==> config.mk <==
export PLATFORM = asap7
export DESIGN_NAME = dcache_write_responder
export DESIGN_NICKNAME = d
export VERILOG_FILES = /design/src/rtl/dcache_bus_pkg.sv /design/src/rtl/wr_buffer_fifo.sv /design/src/rtl/dcache_write_responder.sv
export SDC_FILE = /design/constraint.sdc
export NUM_CORES = 1
export LEC_CHECK = 0
export ABC_CLOCK_PERIOD_IN_PS = 300
export BUFFER_PORTS_ARGS = -buffer_cell BUFx2_ASAP7_75t_R
export CAP_MARGIN = 20
export CORE_MARGIN = 1.2
export CORE_UTILIZATION = 39
export CORNER = TC
export CTS_CLUSTER_DIAMETER = 40
export DETAILED_ROUTE_END_ITERATION = 16
export MAX_ROUTING_LAYER = M5
export PLACE_DENSITY_LB_ADDON = 0.05
export SLEW_MARGIN = 20
export SYNTH_ARGS = -nofsm -noshare
export SYNTH_HDL_FRONTEND = slang
export SYNTH_SLANG_ARGS = --single-unit
==> constraint.sdc <==
# times in ps, capacitances in fF
create_clock -name clk -period 300 [get_ports clk]
set_input_delay 60 -clock clk [delete_from_list [all_inputs] [get_ports clk]]
set_output_delay 60 -clock clk [all_outputs]
set_load 2 [all_outputs]
==> src/rtl/dcache_bus_pkg.sv <==
// Shared definitions for the core-to-D-cache bus.
// Tag layout (13 bits): {type[12:11], space[10:9], kind[8:7], 7'b0}.
// Also holds the drain-FSM state encoding used by the write responder.
package dcache_bus_pkg;

  localparam int TAG_W         = 13;
  localparam int TAG_TYPE_MSB  = 12;
  localparam int TAG_TYPE_LSB  = 11;
  localparam int TAG_SPACE_MSB = 10;
  localparam int TAG_SPACE_LSB = 9;
  localparam int TAG_KIND_MSB  = 8;
  localparam int TAG_KIND_LSB  = 7;

  typedef enum logic [1:0] {
    REQ_READ  = 2'b00,
    REQ_WRITE = 2'b01
  } req_type_t;

  typedef enum logic [1:0] {
    MEMORY = 2'b00,
    IO     = 2'b01
  } req_space_t;

  typedef enum logic [1:0] {
    DATA  = 2'b00,
    INSTR = 2'b01
  } req_kind_t;

  typedef enum logic [1:0] {
    DRAIN_IDLE  = 2'b00,
    DRAIN_ISSUE = 2'b01,
    DRAIN_WAIT  = 2'b10,
    DRAIN_ACK   = 2'b11
  } drain_state_t;

  // Extract the request type field from a tag.
  function automatic req_type_t tag_type(input logic [TAG_W-1:0] tag);
    return req_type_t'(tag[TAG_TYPE_MSB:TAG_TYPE_LSB]);
  endfunction

  // Assemble a tag from its fields; the low 7 bits are always zero.
  function automatic logic [TAG_W-1:0] make_tag(input req_type_t  t,
                                                input req_space_t s,
                                                input req_kind_t  k);
    return {t, s, k, 7'b000_0000};
  endfunction

endpackage

==> src/rtl/wr_buffer_fifo.sv <==
// In-order write buffer: circular FIFO of DEPTH entries of WIDTH bits.
// Ports:
//   clk, reset      - clock, synchronous active-high reset
//   push_i/push_data_i - write an entry at the tail (ignored when full)
//   pop_i           - retire the head entry (ignored when empty)
//   head_data_o     - entry at the head
//   full_o/empty_o  - occupancy flags (registered count based)
//   count_o         - occupied entries
//   count_next_o    - occupancy after the current edge
// DEPTH must be a power of two so the pointers wrap naturally.
module wr_buffer_fifo #(
  parameter int WIDTH = 128,
  parameter int DEPTH = 4
) (
  input  logic                     clk,
  input  logic                     reset,
  input  logic                     push_i,
  input  logic [WIDTH-1:0]         push_data_i,
  input  logic                     pop_i,
  output logic [WIDTH-1:0]         head_data_o,
  output logic                     full_o,
  output logic                     empty_o,
  output logic [$clog2(DEPTH):0]   count_o,
  output logic [$clog2(DEPTH):0]   count_next_o
);

  localparam int PTR_W = $clog2(DEPTH);
  localparam int CNT_W = $clog2(DEPTH) + 1;

  logic [WIDTH-1:0] mem_q [DEPTH];
  logic [PTR_W-1:0] head_q, head_d;
  logic [PTR_W-1:0] tail_q, tail_d;
  logic [CNT_W-1:0] count_q, count_d;
  logic             do_push_s;
  logic             do_pop_s;

  assign full_o       = (count_q == CNT_W'(DEPTH));
  assign empty_o      = (count_q == {CNT_W{1'b0}});
  assign do_push_s    = push_i && !full_o;
  assign do_pop_s     = pop_i && !empty_o;
  assign head_data_o  = mem_q[head_q];
  assign count_o      = count_q;
  assign count_next_o = count_d;

  // Next pointer and occupancy values.
  always_comb begin
    head_d  = head_q;
    tail_d  = tail_q;
    count_d = count_q;
    if (do_push_s) begin
      tail_d = tail_q + 1'b1;
    end else begin
      tail_d = tail_q;
    end
    if (do_pop_s) begin
      head_d = head_q + 1'b1;
    end else begin
      head_d = head_q;
    end
    case ({do_push_s, do_pop_s})
      2'b10:   count_d = count_q + 1'b1;
      2'b01:   count_d = count_q - 1'b1;
      default: count_d = count_q;
    endcase
  end

  // Pointer and count registers.
  always_ff @(posedge clk) begin
    if (reset) begin
      head_q  <= {PTR_W{1'b0}};
      tail_q  <= {PTR_W{1'b0}};
      count_q <= {CNT_W{1'b0}};
    end else begin
      head_q  <= head_d;
      tail_q  <= tail_d;
      count_q <= count_d;
    end
  end

  // Entry storage; contents are don't-care until written.
  always_ff @(posedge clk) begin
    if (do_push_s) begin
      mem_q[tail_q] <= push_data_i;
    end
  end

endmodule

==> src/rtl/dcache_write_responder.sv <==
// Cache-side responder for core write requests.
// Accepts WRITE requests into an in-order buffer (reqack one cycle after
// reqcyc), drains each entry to the memory write port and pulses writeack
// once per committed write.
// Ports:
//   clk, reset                  - clock, synchronous active-high reset
//   core_reqcyc/req/reqdata/reqtag - core request (only WRITE type accepted)
//   core_reqack                 - 1-cycle accept pulse
//   core_writeack               - 1-cycle pulse per committed write, in order
//   mem_wr_valid/addr/data      - memory write request, held until ready
//   mem_wr_ready, mem_wr_done   - memory handshake / completion
//   pending_count               - occupied buffer entries
//   busy                        - entries pending or drain in progress
module dcache_write_responder
  import dcache_bus_pkg::*;
#(
  parameter int ADDR_W = 64,
  parameter int DATA_W = 64,
  parameter int TAG_W  = dcache_bus_pkg::TAG_W,
  parameter int DEPTH  = 4
) (
  input  logic                   clk,
  input  logic                   reset,
  input  logic                   core_reqcyc,
  input  logic [ADDR_W-1:0]      core_req,
  input  logic [DATA_W-1:0]      core_reqdata,
  input  logic [TAG_W-1:0]       core_reqtag,
  output logic                   core_reqack,
  output logic                   core_writeack,
  output logic                   mem_wr_valid,
  output logic [ADDR_W-1:0]      mem_wr_addr,
  output logic [DATA_W-1:0]      mem_wr_data,
  input  logic                   mem_wr_ready,
  input  logic                   mem_wr_done,
  output logic [$clog2(DEPTH):0] pending_count,
  output logic                   busy
);

  localparam int ENTRY_W = ADDR_W + DATA_W;
  localparam int CNT_W   = $clog2(DEPTH) + 1;

  drain_state_t        state_q, state_d;
  logic                core_reqack_q;
  logic                core_writeack_q;
  logic                mem_wr_valid_q;
  logic [ADDR_W-1:0]   mem_wr_addr_q;
  logic [DATA_W-1:0]   mem_wr_data_q;
  logic                busy_q;

  logic                accept_s;
  logic                pop_s;
  logic                fifo_full_s;
  logic                fifo_empty_s;
  logic [ENTRY_W-1:0]  head_s;
  logic [CNT_W-1:0]    fifo_count_s;
  logic [CNT_W-1:0]    fifo_count_next_s;

  // The reqack term stops the still-high reqcyc of the request just
  // acknowledged from being accepted a second time. Full is the pre-pop
  // value, so nothing is pushed in a cycle that starts full.
  assign accept_s = core_reqcyc && (tag_type(core_reqtag) == REQ_WRITE) &&
                    !fifo_full_s && !core_reqack_q;
  assign pop_s    = (state_q == DRAIN_ACK);

  wr_buffer_fifo #(
    .WIDTH (ENTRY_W),
    .DEPTH (DEPTH)
  ) u_fifo (
    .clk          (clk),
    .reset        (reset),
    .push_i       (accept_s),
    .push_data_i  ({core_req, core_reqdata}),
    .pop_i        (pop_s),
    .head_data_o  (head_s),
    .full_o       (fifo_full_s),
    .empty_o      (fifo_empty_s),
    .count_o      (fifo_count_s),
    .count_next_o (fifo_count_next_s)
  );

  // Drain FSM next-state logic.
  always_comb begin
    state_d = state_q;
    case (state_q)
      DRAIN_IDLE: begin
        if (!fifo_empty_s) begin
          state_d = DRAIN_ISSUE;
        end else begin
          state_d = DRAIN_IDLE;
        end
      end
      DRAIN_ISSUE: begin
        // Ready and done together skip the wait state entirely.
        if (mem_wr_ready && mem_wr_done) begin
          state_d = DRAIN_ACK;
        end else if (mem_wr_ready) begin
          state_d = DRAIN_WAIT;
        end else begin
          state_d = DRAIN_ISSUE;
        end
      end
      DRAIN_WAIT: begin
        if (mem_wr_done) begin
          state_d = DRAIN_ACK;
        end else begin
          state_d = DRAIN_WAIT;
        end
      end
      DRAIN_ACK: state_d = DRAIN_IDLE;
      default:   state_d = DRAIN_IDLE;
    endcase
  end

  // Drain state register.
  always_ff @(posedge clk) begin
    if (reset) begin
      state_q <= DRAIN_IDLE;
    end else begin
      state_q <= state_d;
    end
  end

  // Output registers, decoded from next state so they line up with it.
  // The head entry cannot change while in ISSUE (pops happen only in ACK),
  // so addr/data stay stable under back-pressure.
  always_ff @(posedge clk) begin
    if (reset) begin
      core_reqack_q   <= 1'b0;
      core_writeack_q <= 1'b0;
      mem_wr_valid_q  <= 1'b0;
      mem_wr_addr_q   <= {ADDR_W{1'b0}};
      mem_wr_data_q   <= {DATA_W{1'b0}};
      busy_q          <= 1'b0;
    end else begin
      core_reqack_q   <= accept_s;
      core_writeack_q <= (state_d == DRAIN_ACK);
      mem_wr_valid_q  <= (state_d == DRAIN_ISSUE);
      if (state_d == DRAIN_ISSUE) begin
        mem_wr_addr_q <= head_s[ENTRY_W-1 -: ADDR_W];
        mem_wr_data_q <= head_s[DATA_W-1:0];
      end else begin
        mem_wr_addr_q <= {ADDR_W{1'b0}};
        mem_wr_data_q <= {DATA_W{1'b0}};
      end
      busy_q <= (fifo_count_next_s != {CNT_W{1'b0}}) || (state_d != DRAIN_IDLE);
    end
  end

  assign core_reqack   = core_reqack_q;
  assign core_writeack = core_writeack_q;
  assign mem_wr_valid  = mem_wr_valid_q;
  assign mem_wr_addr   = mem_wr_addr_q;
  assign mem_wr_data   = mem_wr_data_q;
  assign pending_count = fifo_count_s;
  assign busy          = busy_q;

endmodule

# Word level (Yosys, flattened, before mapping)
# Memories as Yosys holds them, arrays and structs flattened. A register that Yosys moved wholly into a read port is not among the register bits.
# Index checks and enable logic that the tools add are counted.
# totals
register_bits,13
latch_bits,0
ram_bits,512
romBits,0
in_bits,146
out_inout_bits,135
word_cells,46
mem_count,1
# mem_list
memory,words,word_bits,read_ports,rd_clocked_by_memory_dff,wr,line_no,source
u_fifo.mem_q,4,128,1,1,1,wr_buffer_fifo.sv:30,logic [WIDTH-1:0] mem_q [DEPTH];
# op_classes
addsub,4
multipliers,0
div,0
magnitude_cmp,0
n_eq_ne,9
n_shift,0
mux,8
bitwise,1
n_reduce_logical,15
# ops
operator,n
"2-bit by 1-bit == test with 1-bit output, second input constant",4
"2-bit == test, second input constant",4
2-bit one-hot mux with 4 select lines,1
1-bit logical AND,6
3-bit one-hot mux with 2 select lines,1
"2-bit by 1-bit adder with 2-bit output, second input constant",2
1-bit 2-to-1 mux,4
2-bit 2-to-1 mux,2
"3-bit by 1-bit adder with 3-bit output, second input constant",1
"3-bit == test, second input constant",1
1-bit zero test,3
3-bit zero test,1
3-bit nonzero test,1
"3-bit by 1-bit subtractor with 3-bit output, second input constant",1
2-bit zero test,1
2-bit nonzero test,1
2-bit OR reduction,1
1-bit logical OR,1
1-bit inverter,1

# Logic depth before layout (Yosys ltp)
# Gate-level depths: netlist (run 1).
# logic_depth
word_depth,9
mapped_depth,9
mapped_depth_nobuf,5

# Cells and area by module
# From an unflattened synthesis (run 1), not the netlist that was laid out.
# unflattened
cells_unflattened,3161
hier_area_um2,411.258
# modules_own_cells
mod,n_inst,cells_per_inst,area_each_um2
wr_buffer_fifo,1,2729,349.366
dcache_write_responder,1,432,61.892

# Worst setup path before layout (run 1)
# Ideal clock, no wire load.
# synth_path
path_kind,input -> register
from,input port core_reqtag[12]
to,memory u_fifo.mem_q[0][87]
setup_time_ps,17.7
arrival_ps,250.1
required_ps,282.3
slack_ps,32.2
cell_stages,8
n_path_buf,4
cell_sequence,INVx1 > AND4x1 > BUFx6f > AND4x1 > BUFx6f > BUFx6f > BUFx2 > AO21x2
# synth_between
elab_chain_cells,7
# synth_rtl
item,line_no,source
start: declaration,dcache_write_responder.sv:27,"input logic [TAG_W-1:0] core_reqtag,"
2-bit by 1-bit == test with 1-bit output,dcache_write_responder.sv:61,assign accept_s = core_reqcyc && (tag_type(core_reqtag) == REQ_WRITE) &&
1-bit logical AND (2 in a row),dcache_write_responder.sv:61,
1-bit logical AND,dcache_write_responder.sv:62,!fifo_full_s && !core_reqack_q;
1-bit logical AND,wr_buffer_fifo.sv:39,assign do_push_s = push_i && !full_o;
1-bit 2-to-1 mux,wr_buffer_fifo.sv:82,if (do_push_s) begin
1-bit 2-to-1 mux (not written as such),wr_buffer_fifo.sv:83,mem_q[tail_q] <= push_data_i;
end: declaration,wr_buffer_fifo.sv:30,
# Every way passes these cells.

# Final worst setup path (run 1)
# layout_path
from,"register u_fifo.count_q[0], in the netlist u_fifo.count_o[0]"
to,memory u_fifo.mem_q[0][114]
# layout_between
elab_chain_cells,7
# layout_rtl
item,line_no,source
start: declaration,wr_buffer_fifo.sv:33,"logic [CNT_W-1:0] count_q, count_d;"
start signal: assignment,wr_buffer_fifo.sv:72,count_q <= {CNT_W{1'b0}};
start signal: assignment,wr_buffer_fifo.sv:76,count_q <= count_d;
3-bit == test *,wr_buffer_fifo.sv:37,assign full_o = (count_q == CNT_W'(DEPTH));
1-bit zero test *,"wr_buffer_fifo.sv:39, dcache_write_responder.sv:62",
1-bit logical AND,dcache_write_responder.sv:61,
1-bit logical AND,dcache_write_responder.sv:62,
1-bit logical AND *,wr_buffer_fifo.sv:39,
1-bit 2-to-1 mux *,wr_buffer_fifo.sv:82,
1-bit 2-to-1 mux (not written as such) *,wr_buffer_fifo.sv:83,
# Mark *: on every way between the ends. The rest lies on a longest branch, timed or not.

==> impl_metrics.toml, run 1 <==
[global_routing]
m2_usage = 0.205
grt_busiest_layer = "M2"
first_global_vias = 24413
globalRoute.totalOverflow = 0
grt.total_usage = 0.109
grt_use_m3 = 0.165
largest_net_degree_at_the_start_of_global_routing = 131
globalRoutem4Util = 0.0190
grt_pass1_wl_um = 13200

[die]
design.die.area_sq_um = 1220
floorplan.initialDensity = 0.393
floorplan.rows = 120
die_height_um = 35.0
die_x_um = 35.0
design.core.area_sq_um = 1050
num_io_pins = 281

[final_layout]
filler_cell_count_in_the_final_layout = 5250
antenna_cells = 0
area_growth_pct = 14.0
drive_gt1_frac = 0.531
design.final.nets = 3613

[synth]
synth.top_cells.by_area = "DFFHQNx1_ASAP7_75t_R 46%, NOR2x2_ASAP7_75t_R 11%, AO21x2_ASAP7_75t_R 7.4%"
syn-mean-instance-area_sq_um = 0.138
synth_area_leader_cell = "DFFHQNx1_ASAP7_75t_R"
post_synth_inst_count = 2994
synthesis.nets = 3140
postSynth.asyncResetShare = 0
yosysSeqAreaShare = 0.460
ys_seq_elements = 653
synthDominantCellAreaShare = 0.460
synth_cell_type_count = 28
yosys_warnings = 1
yosys_most_used_dff = "DFFHQNx1_ASAP7_75t_R"
netlist_area_sq_um = 414

[sta]
report.final.slew_viol_count = 0
layout_worst_path_cycle_share = 0.988
final-setup-viol-count = 0
measured_slew_at_the_worst_slew_check_pin_ps = 135
setup_ws_ps = 3.47
fin_skew_ps = 10.5
maxClockFrequency_ghz = 3.37
finalCriticalPeriod_ps = 297
report.final.hold_viol_count = 0
post_route_setup_tns_ps = 0
slew-limit-headroom = 0.577
grt_setup_unrepaired = "yes"

[worst_setup_path]
worst-setup-path-type = "flip-flop to flip-flop"
worst-endpoint-arrival_ps = 378
timing.critical_path.to_type = "flip-flop"
cp_max_fo = 22
crit_path_start_kind = "flip-flop"
cp_data_required_time_ps = 381

[cts]
clk_path_buf_depth = 3
tritoncts = "built"
clockRootBuffer = "BUFx8_ASAP7_75t_R"
cts-htree-levels = 2
clock_latency_ps = 99
clock-sinks = 653
clock_pin_slew_worst_setup_and_hold_paths_ps = 17
cts_inserted_buffers = 38

[routing]
drt_first_pass_iters = 4
average_vias_per_placed_instance = 6.76
detailedRoute.firstIterationViolations = 575
num_vias = 25675
remaining_drc_errors = 0
route.detailed.wl_per_inst_um = 2.28
antenna_left = 0
m4WireLength_um = 492
wl_m3_um = 4030
wl_um = 8660
drt-m2-wl_um = 3860

[hold_path]
min-delay-path-class = "input port to flip-flop"

[status]
outcome = "finished clean"

[place]
placer_congestion = 0.579
place_worst_setup_slack_ps = -29.7
port_buffers = 269
dpl.hpwl_um = 5630

[pwr]
power-per-cell-area_nw_per_um2 = 14700
power_leakage_nw = 468
maximum_resistive_drop_on_vdd_v = 0.0111

[job]
drv.max_cap_violation_count = 0
registers in the layout, summed over array words and instances (netlist names):
signal          flops
u_fifo.mem_q      512
mem_wr_addr        64
mem_wr_data        64
u_fifo.count_o      3
state_q             2
u_fifo.head_q       2
u_fifo.tail_q       2
busy                1
core_reqack         1
core_writeack       1
mem_wr_valid        1
report_power, final:
part           switching, W  internal [W]  total [W]
Sequential         0.000375       0.00323    0.00360
Combinational      0.000435      0.000892    0.00133
Clock              0.000929       0.00109    0.00202
synthesized netlist by cell type (all sizes together) (2+ instances only):
cell type,instances
AND3,7
NAND2,260
OA211,258
BUF,219
AO21,518
OR2,3
OR3,5
XNOR2,2
OAI21,2
OA21,130
INV,400
AND2,134
AND4,8
NOR2,388
DFFHQN,653
OR5,2
AOI21,2
path summary, 6_finish.rpt:
| path | startpoint | endpoint | slack (ps) | cells past startpoint |
|---|---|---|---|---|
| setup / recovery | u_fifo.count_o[0] | u_fifo.mem_q[0][114] | 3 | 7 |
| hold / removal | core_reqdata[58] | u_fifo.mem_q[2][58] | 8 | 3 |
| setup reg to reg | u_fifo.count_o[0] | u_fifo.mem_q[0][114] | 3 | 7 |
| hold reg to reg | u_fifo.mem_q[3][87] | u_fifo.mem_q[3][87] | 65 | 2 |
metal layers:
layer | part of all wire | vias to the layer above
M7 | 0 | -
M6 | 0 | 0
M5 | 0.032 | 0
M4 | 0.057 | 203
M3 | 0.47 | 883
M2 | 0.45 | 14044
M1 | - | 10545
cell families (layout without fill, tap and decap cells):
family	Yosys count	in the layout	synth area share
compound gates	911	911	0.226
simple gates	809	809	0.214
flops	653	653	0.460
buf+inv	619	1121	0.100
xor+xnor	2	2	0.000774
area by class of cell:
class                   instances  area, sq um  share of cell area
well taps                     301         8.78              0.0186
repair buffers                652         56.7               0.120
flip-flops and latches        653          190               0.403
multi-input cells            1722          183               0.386
clock inverters                 7        0.627             0.00133
inverters                     400         17.6              0.0373
clock buffers                  62         15.6              0.0331
critical path, cell delays in order, from the launching register on:
cell and delay [ps]:
DFFHQNx1_ASAP7_75t_R 69, INVx4_ASAP7_75t_R 11, OR3x2_ASAP7_75t_R 45, AND4x1_ASAP7_75t_R 31, BUFx10_ASAP7_75t_R 32, BUFx10_ASAP7_75t_R 40
NOR2x1_ASAP7_75t_R 15, AO21x1_ASAP7_75t_R 18
cells in the final DEF, fill, tap and decap left out, drive strengths merged:
master / synthesis / routed
OAI21: 2 / 2
OR3: 5 / 5
BUF: 219 / 714
AND4: 8 / 8
AO21: 518 / 518
OR4: 1 / 1
NOR2: 388 / 388
OA211: 258 / 258
XNOR2: 2 / 2
INV: 400 / 407
AND2: 134 / 134
OR2: 3 / 3
AOI21: 2 / 2
OA21: 130 / 130
AO22: 1 / 1
OR5: 2 / 2
AND3: 7 / 7
NAND2: 260 / 260
AND5: 1 / 1
DFFHQN: 653 / 653
metrics by stage:
step                      area, sq um  total power (W)   util  hold WS [ps]  cells
after floorplan                   414          0.00478      -          63.6   2994
after global routing              472          0.00715  0.448        0.0290   3797
after detailed placement          438          0.00497  0.416          64.8   3492
after global placement            438          0.00495  0.416          64.9   3492
after CTS                         471          0.00700  0.447        0.0268   3787
final                             472          0.00695  0.448          8.03   3797
what timing repair did:
| action | 4_1_cts | 5_1_grt |
|---|---|---|
| endpoints found under the setup margin | 20 | 66 |
| setup buffers | 1 | 0 |
| gates resized for setup | 1 | 6 |
| gates cloned | 0 | 1 |
| hold buffers | 225 | 9 |
| hold endpoints to repair | 510 | 16 |
Power figures use the tool's default switching activity.
==> inputs of run 2 (changes only) <==
--- a/config.mk
+++ b/config.mk
@@ -5,9 +5,12 @@
 export SDC_FILE = /design/constraint.sdc
 export NUM_CORES = 1
 export LEC_CHECK = 0
+export ABC_AREA = 0
 export ABC_CLOCK_PERIOD_IN_PS = 300
 export BUFFER_PORTS_ARGS = -buffer_cell BUFx2_ASAP7_75t_R
 export CAP_MARGIN = 20
+export CELL_PAD_IN_SITES_DETAIL_PLACEMENT = 0
+export CELL_PAD_IN_SITES_GLOBAL_PLACEMENT = 2
 export CORE_MARGIN = 1.2
 export CORE_UTILIZATION = 39
 export CORNER = TC
==> run 2 against run 1 <==
Combinational power about the same. Register-to-register slack about the same. Clock power up 4%. Critical path type unchanged. Count of clock-buffer cells in the layout down 2. Die area unchanged. Via count down 2.0%. Flip-flop and latch count unchanged. Sequential share of layout area about the same. Clock skew up 1.7 ps.
==> impl_metrics.toml, run 2 (same netlist as run 1, synthesis figures left out) <==
[global_routing]
first_global_vias = 23873
grt.total_usage = 0.107
grt_pass1_wl_um = 13000
grt_busiest_layer = "M2"
m2_usage = 0.198
largest_net_degree_at_the_start_of_global_routing = 131
globalRoutem4Util = 0.0167
grt_use_m3 = 0.167
globalRoute.totalOverflow = 0

[pwr]
power_switching_share = 0.249
power.net_switching_w = 0.00175
power-per-cell-area_nw_per_um2 = 14900
p_int_w = 0.00527
p_comb_frac = 0.188
p_clk_frac = 0.300
power_leakage_nw = 474
seq_power_share = 0.513
maximum_resistive_drop_on_vdd_v = 0.00871

[final_layout]
sequential_cell_area_sq_um = 190
final_cell_mix = "651 x DFFHQNx1_ASAP7_75t_R, 451 x BUFx2_ASAP7_75t_R, 397 x INVx1_ASAP7_75t_R"
design.final.nets = 3561
most_common_library_cell_in_the_layout_ignoring_fill_and_taps = "DFFHQNx1_ASAP7_75t_R"
antenna_cells = 0
largest_reg_flops = 512
top_register = "u_fifo.mem_q"
multi_input_comb_area_sq_um = 183
filler_cell_count_in_the_final_layout = 5173
finalCoreUtilization = 0.448
drive_gt1_frac = 0.525
area_growth_pct = 13.9

[worst_setup_path]
worstPathCellList = "AND4x1 -> BUFx6f -> AND4x2 -> BUFx6f -> BUFx3 -> NOR2x2 -> AO21x2"
worst-endpoint-arrival_ps = 383
cp_num_buf_inv = 3
reg2regPathDepth = 7
worstReg2RegEnd = "u_fifo.mem_q[2][52]"
crit_path_start_kind = "flip-flop"
cp_data_required_time_ps = 386
critical-path-max-stage-delay_ps = 56
path_delay_family = "simple AND/OR/NAND/NOR gates"
cp_max_fo = 11
max_stage_delay_cell_worst_path = "DFFHQNx1_ASAP7_75t_R"
timing.critical_path.to_type = "flip-flop"
r2r_setup_slack_ps = 3
worst-setup-path-type = "flip-flop to flip-flop"
r2r_start = "core_reqack"
timing.critical_path.mode_cell = "BUFx6f_ASAP7_75t_R"

[sta]
finalCriticalPeriod_ps = 297
final-setup-viol-count = 0
maxClockFrequency_ghz = 3.37
measured_slew_at_the_worst_slew_check_pin_ps = 213
slew-limit-headroom = 0.334
fin_skew_ps = 12.2
post_route_setup_tns_ps = 0
whs_ps = 7.15
layout_worst_path_cycle_share = 0.989
report.final.hold_viol_count = 0
grt_setup_unrepaired = "yes"
report.final.slew_viol_count = 0

[cts]
clk_path_buf_depth = 3
tritoncts = "built"
cts-htree-levels = 2
clock-sinks = 653
clockRootBuffer = "BUFx8_ASAP7_75t_R"
clock_pin_slew_worst_setup_and_hold_paths_ps = 18
clock_latency_ps = 99
cts_inserted_buffers = 39

[hold_path]
hp-start = "core_reqdata[0]"
min-delay-path-class = "input port to flip-flop"
worst_hold_path.num_cells = 3
hold-path-endpoint = "u_fifo.mem_q[1][0]"

[place]
placer_congestion = 0.575
port_buffers = 269
dpl.hpwl_um = 5740

[routing]
route.detailed.wl_per_inst_um = 2.32
num_vias = 25174
drt_first_pass_iters = 4
antenna_left = 0
drt-m2-wl_um = 3860
wl_m3_um = 4080
remaining_drc_errors = 0
m4WireLength_um = 439
average_vias_per_placed_instance = 6.72
detailedRoute.firstIterationViolations = 561
wl_um = 8680

[die]
design.die.area_sq_um = 1220
floorplan.rows = 120
num_io_pins = 281
die_height_um = 35.0
floorplan.initialDensity = 0.393
die_x_um = 35.0
design.core.area_sq_um = 1050

[job]
drv.max_cap_violation_count = 0

[status]
outcome = "finished clean"
==> run 2: changes by cell type in the layout (fill, tap and decap cells not counted), sizes merged <==
| cell | change |
|---|---|
| INV | +1 |
| BUF | -55 |
| CKINVDC | +1 |
==> run 2: worst reg2reg max path, stage delays in order, from the launching register on <==
cell and delay, ps:
DFFHQNx1_ASAP7_75t_R 56, AND4x1_ASAP7_75t_R 35, BUFx6f_ASAP7_75t_R 23, AND4x2_ASAP7_75t_R 53, BUFx6f_ASAP7_75t_R 31, BUFx3_ASAP7_75t_R 41, NOR2x2_ASAP7_75t_R 19, AO21x2_ASAP7_75t_R 26
==> run 2: metrics by stage <==
| step | total power [W] | instances | area, sq um | setup slack [ps] |
|---|---|---|---|---|
| after floorplan | 0.00478 | 2994 | 414 | 32.2 |
| after global placement | 0.00495 | 3483 | 438 | -22.3 |
| after detailed placement | 0.00497 | 3483 | 438 | -23.0 |
| after CTS | 0.00708 | 3734 | 469 | 1.43 |
| after global routing | 0.00723 | 3744 | 472 | -4.67 |
| final | 0.00702 | 3744 | 472 | 3.20 |
==> run 2: power by group through the flow <==
stage                     clock network (W)  logic (W)  registers, W
after floorplan                           0    0.00112       0.00366
after global placement                    0    0.00126       0.00368
after detailed placement                  0    0.00128       0.00369
after CTS                           0.00215    0.00132       0.00361
after global routing                0.00222    0.00139       0.00362
final                               0.00210    0.00132       0.00360
==> run 2: how the worst max path moves through the flow <==
stage,end,cells after the start,start
6_report,u_fifo.mem_q[2][52],7,core_reqack
5_1_grt,u_fifo.mem_q[2][60],7,core_reqack
4_1_cts,u_fifo.mem_q[2][52],7,u_fifo.count_o[1]
3_5_place_dp,u_fifo.mem_q[2][77],8,core_reqtag[12]
3_3_place_gp,u_fifo.mem_q[1][49],8,core_reqtag[12]
2_1_floorplan,u_fifo.mem_q[0][87],8,core_reqtag[12]
==> run 2: routing by layer <==
metal,vias up,share of wire
M7,-,0
M6,0,0
M5,0,0.035
M4,215,0.051
M3,739,0.47
M2,13780,0.44
M1,10440,-
==> run 2: final cells by class <==
type | count | area share
clock inverter | 9 | 0.00226
clock buffer | 60 | 0.0347
multi-input combinational | 1722 | 0.387
inverter | 400 | 0.0373
tap | 301 | 0.0186
sequential | 653 | 0.404
timing repair buffer | 599 | 0.117
==> run 2: timing repair <==
action                                  in CTS  in global routing
cloned                                       0                  5
setup buffers                                0                  5
gates resized for setup                      1                 23
pin swaps                                    0                  4
endpoints found under the setup margin       5                176
endpoints found under the hold margin      493                  0
hold buffers                               182                  0
==> inputs of run 3 (changes only) <==
==> constraint.sdc (replaced) <==
# times in ps, capacitances in fF
create_clock -name clk -period 300 [get_ports clk]
set_input_delay 30 -clock clk [delete_from_list [all_inputs] [get_ports clk]]
set_output_delay 30 -clock clk [all_outputs]
set_load 2 [all_outputs]
==> run 3 against run 2 <==
The flow now finishes with violations (setup timing). Sequential power barely moved. Global-route usage rose by 0.21 points. Clock skew fell by 1.9 ps. Maximum frequency down 3.1%. Hold slack improved by 1.1 ps. Clock power fell by 4%. Non-clock buffer count is 234 higher. Register-to-register slack worse by 9 ps. Count of clock-buffer cells in the layout grew 7. Critical path type unchanged.
==> impl_metrics.toml, run 3 (same netlist as run 1, synthesis figures left out) <==
[status]
outcome = "finished, violations left"
violations = "setup timing"

[sta]
layout_worst_path_cycle_share = 1.02
report.final.hold_viol_count = 0
slew-limit-headroom = 0.340
setup_ws_ps = -6.23
measured_slew_at_the_worst_slew_check_pin_ps = 211
fin_skew_ps = 10.3
final-setup-viol-count = 98
whs_ps = 8.22
finalCriticalPeriod_ps = 306
grt_setup_unrepaired = "yes"
post_route_setup_tns_ps = -218
report.final.slew_viol_count = 0
maxClockFrequency_ghz = 3.27

[cts]
cts_inserted_buffers = 39
cts-htree-levels = 2
tritoncts = "built"
clockRootBuffer = "BUFx8_ASAP7_75t_R"
clk_path_buf_depth = 3
clock_latency_ps = 98
clock_pin_slew_worst_setup_and_hold_paths_ps = 21
clock-sinks = 653

[worst_setup_path]
worst-endpoint-arrival_ps = 394
setup.worst_path.start = "u_fifo.head_q[1]"
max_stage_delay_cell_worst_path = "OA211x2_ASAP7_75t_R"
worst-setup-path-type = "flip-flop to flip-flop"
cp_max_fo = 130
cp_num_buf_inv = 1
cp_data_required_time_ps = 388
r2r_setup_slack_ps = -6
crit_path_start_kind = "flip-flop"
worstPathCellList = "BUFx10 -> OA211x2 -> OA21x2"
critical-path-max-stage-delay_ps = 91
path_delay_family = "compound AO/OA/AOI/OAI gates"
timing.critical_path.to_type = "flip-flop"
r2r_start = "u_fifo.head_q[1]"

[routing]
average_vias_per_placed_instance = 6.66
drt_first_pass_iters = 4
num_vias = 26472
detailedRoute.firstIterationViolations = 574
antenna_left = 0
route.detailed.wl_per_inst_um = 2.23
wl_um = 8870
remaining_drc_errors = 0

[place]
placedCellCount = 3468
port_buffers = 269
placer_congestion = 0.570
dpl.hpwl_um = 5590

[final_layout]
final_cell_mix = "699 x BUFx2_ASAP7_75t_R, 650 x DFFHQNx1_ASAP7_75t_R, 397 x INVx1_ASAP7_75t_R"
drive_gt1_frac = 0.555
top_register = "u_fifo.mem_q"
most_common_library_cell_in_the_layout_ignoring_fill_and_taps = "BUFx2_ASAP7_75t_R"
fin_cells = 3977
antenna_cells = 0
filler_cell_count_in_the_final_layout = 5257
design.final.nets = 3795
multi_input_comb_area_sq_um = 183
area_growth_pct = 18.1
largest_reg_flops = 512
sequential_cell_area_sq_um = 190

[die]
num_io_pins = 281
design.core.area_sq_um = 1050
design.die.area_sq_um = 1220
die_height_um = 35.0
floorplan.rows = 120
floorplan.initialDensity = 0.393
die_x_um = 35.0

[global_routing]
globalRoute.totalOverflow = 0
grt.total_usage = 0.109
grt_pass1_wl_um = 13300
largest_net_degree_at_the_start_of_global_routing = 131
first_global_vias = 25135

[pwr]
maximum_resistive_drop_on_vdd_v = 0.00699
report.power.total_w = 0.00700
power-per-cell-area_nw_per_um2 = 14300
power_leakage_nw = 492

[hold_path]
min-delay-path-class = "input port to flip-flop"
hp-start = "core_req[11]"

[job]
drv.max_cap_violation_count = 0
run 3: cell count changes in the layout (fill, tap and decap cells not counted), moves of 2 or more:
| cell | previous run | this run |
|---|---|---|
| INVx5_ASAP7_75t_R | 2 | 0 |
| AND4x2_ASAP7_75t_R | 3 | 1 |
| BUFx4f_ASAP7_75t_R | 12 | 17 |
| BUFx16f_ASAP7_75t_R | 38 | 41 |
| INVx3_ASAP7_75t_R | 7 | 2 |
| BUFx12f_ASAP7_75t_R | 8 | 29 |
| BUFx6f_ASAP7_75t_R | 62 | 40 |
| BUFx2_ASAP7_75t_R | 451 | 699 |
| AND4x1_ASAP7_75t_R | 5 | 7 |
| BUFx3_ASAP7_75t_R | 57 | 48 |
| BUFx24_ASAP7_75t_R | 11 | 4 |
run 3: power by group:
part           internal [W]  switching [W]
clock               0.00109       0.000915
sequential          0.00323       0.000375
combinational      0.000937       0.000450
run 3: tightest hold or removal path, cell delays in order:
cell and delay (ps):
BUFx2_ASAP7_75t_R 15, BUFx2_ASAP7_75t_R 17, BUFx2_ASAP7_75t_R 17, BUFx2_ASAP7_75t_R 20, AO21x2_ASAP7_75t_R 24
run 3: stage by stage:
| stage | instance area, sq um | setup slack (ps) | utilization |
|---|---|---|---|
| global route | 489 | -10.1 | 0.465 |
| CTS | 483 | 0.816 | 0.458 |
| detailed placement | 435 | 0.744 | 0.413 |
| finish | 489 | -6.23 | 0.465 |
| floorplan | 414 | 34.4 | - |
| global placement | 435 | 0.0929 | 0.413 |
run 3: final timing paths:
kind              depth (start not counted)                   to
hold reg to reg                           2  u_fifo.mem_q[3][93]
setup reg to reg                          3      mem_wr_data[39]
setup / recovery                          3      mem_wr_data[39]
hold / removal                            5  u_fifo.mem_q[1][75]
run 3: repair_timing:
| action | CTS | global route |
|---|---|---|
| hold endpoints to repair | 524 | 0 |
| pin swaps | 0 | 2 |
| setup endpoints to repair | 31 | 263 |
| hold buffers | 420 | 0 |
| cloned | 0 | 11 |
| setup buffers | 0 | 10 |
| gates resized for setup | 8 | 77 |
run 3: final cells by class:
type / count / share of cell area
Multi-Input combinational cell: 1722 / 0.373
Sequential cell: 653 / 0.389
Timing Repair Buffer: 833 / 0.151
Tap cell: 301 / 0.0179
Clock buffer: 67 / 0.0326
Clock inverter: 1 / 0.000655
Inverter: 400 / 0.0360
run 3: per-layer routing:
layer | up-vias | global-route usage | wire length, um
M1 | 10907 | - | -
M2 | 14529 | 0.207 | 4040
M3 | 827 | 0.169 | 4160
M4 | 209 | 0.0146 | 427
M5 | 0 | 0.0182 | 245
M6 | 0 | - | 0
M7 | - | - | 0
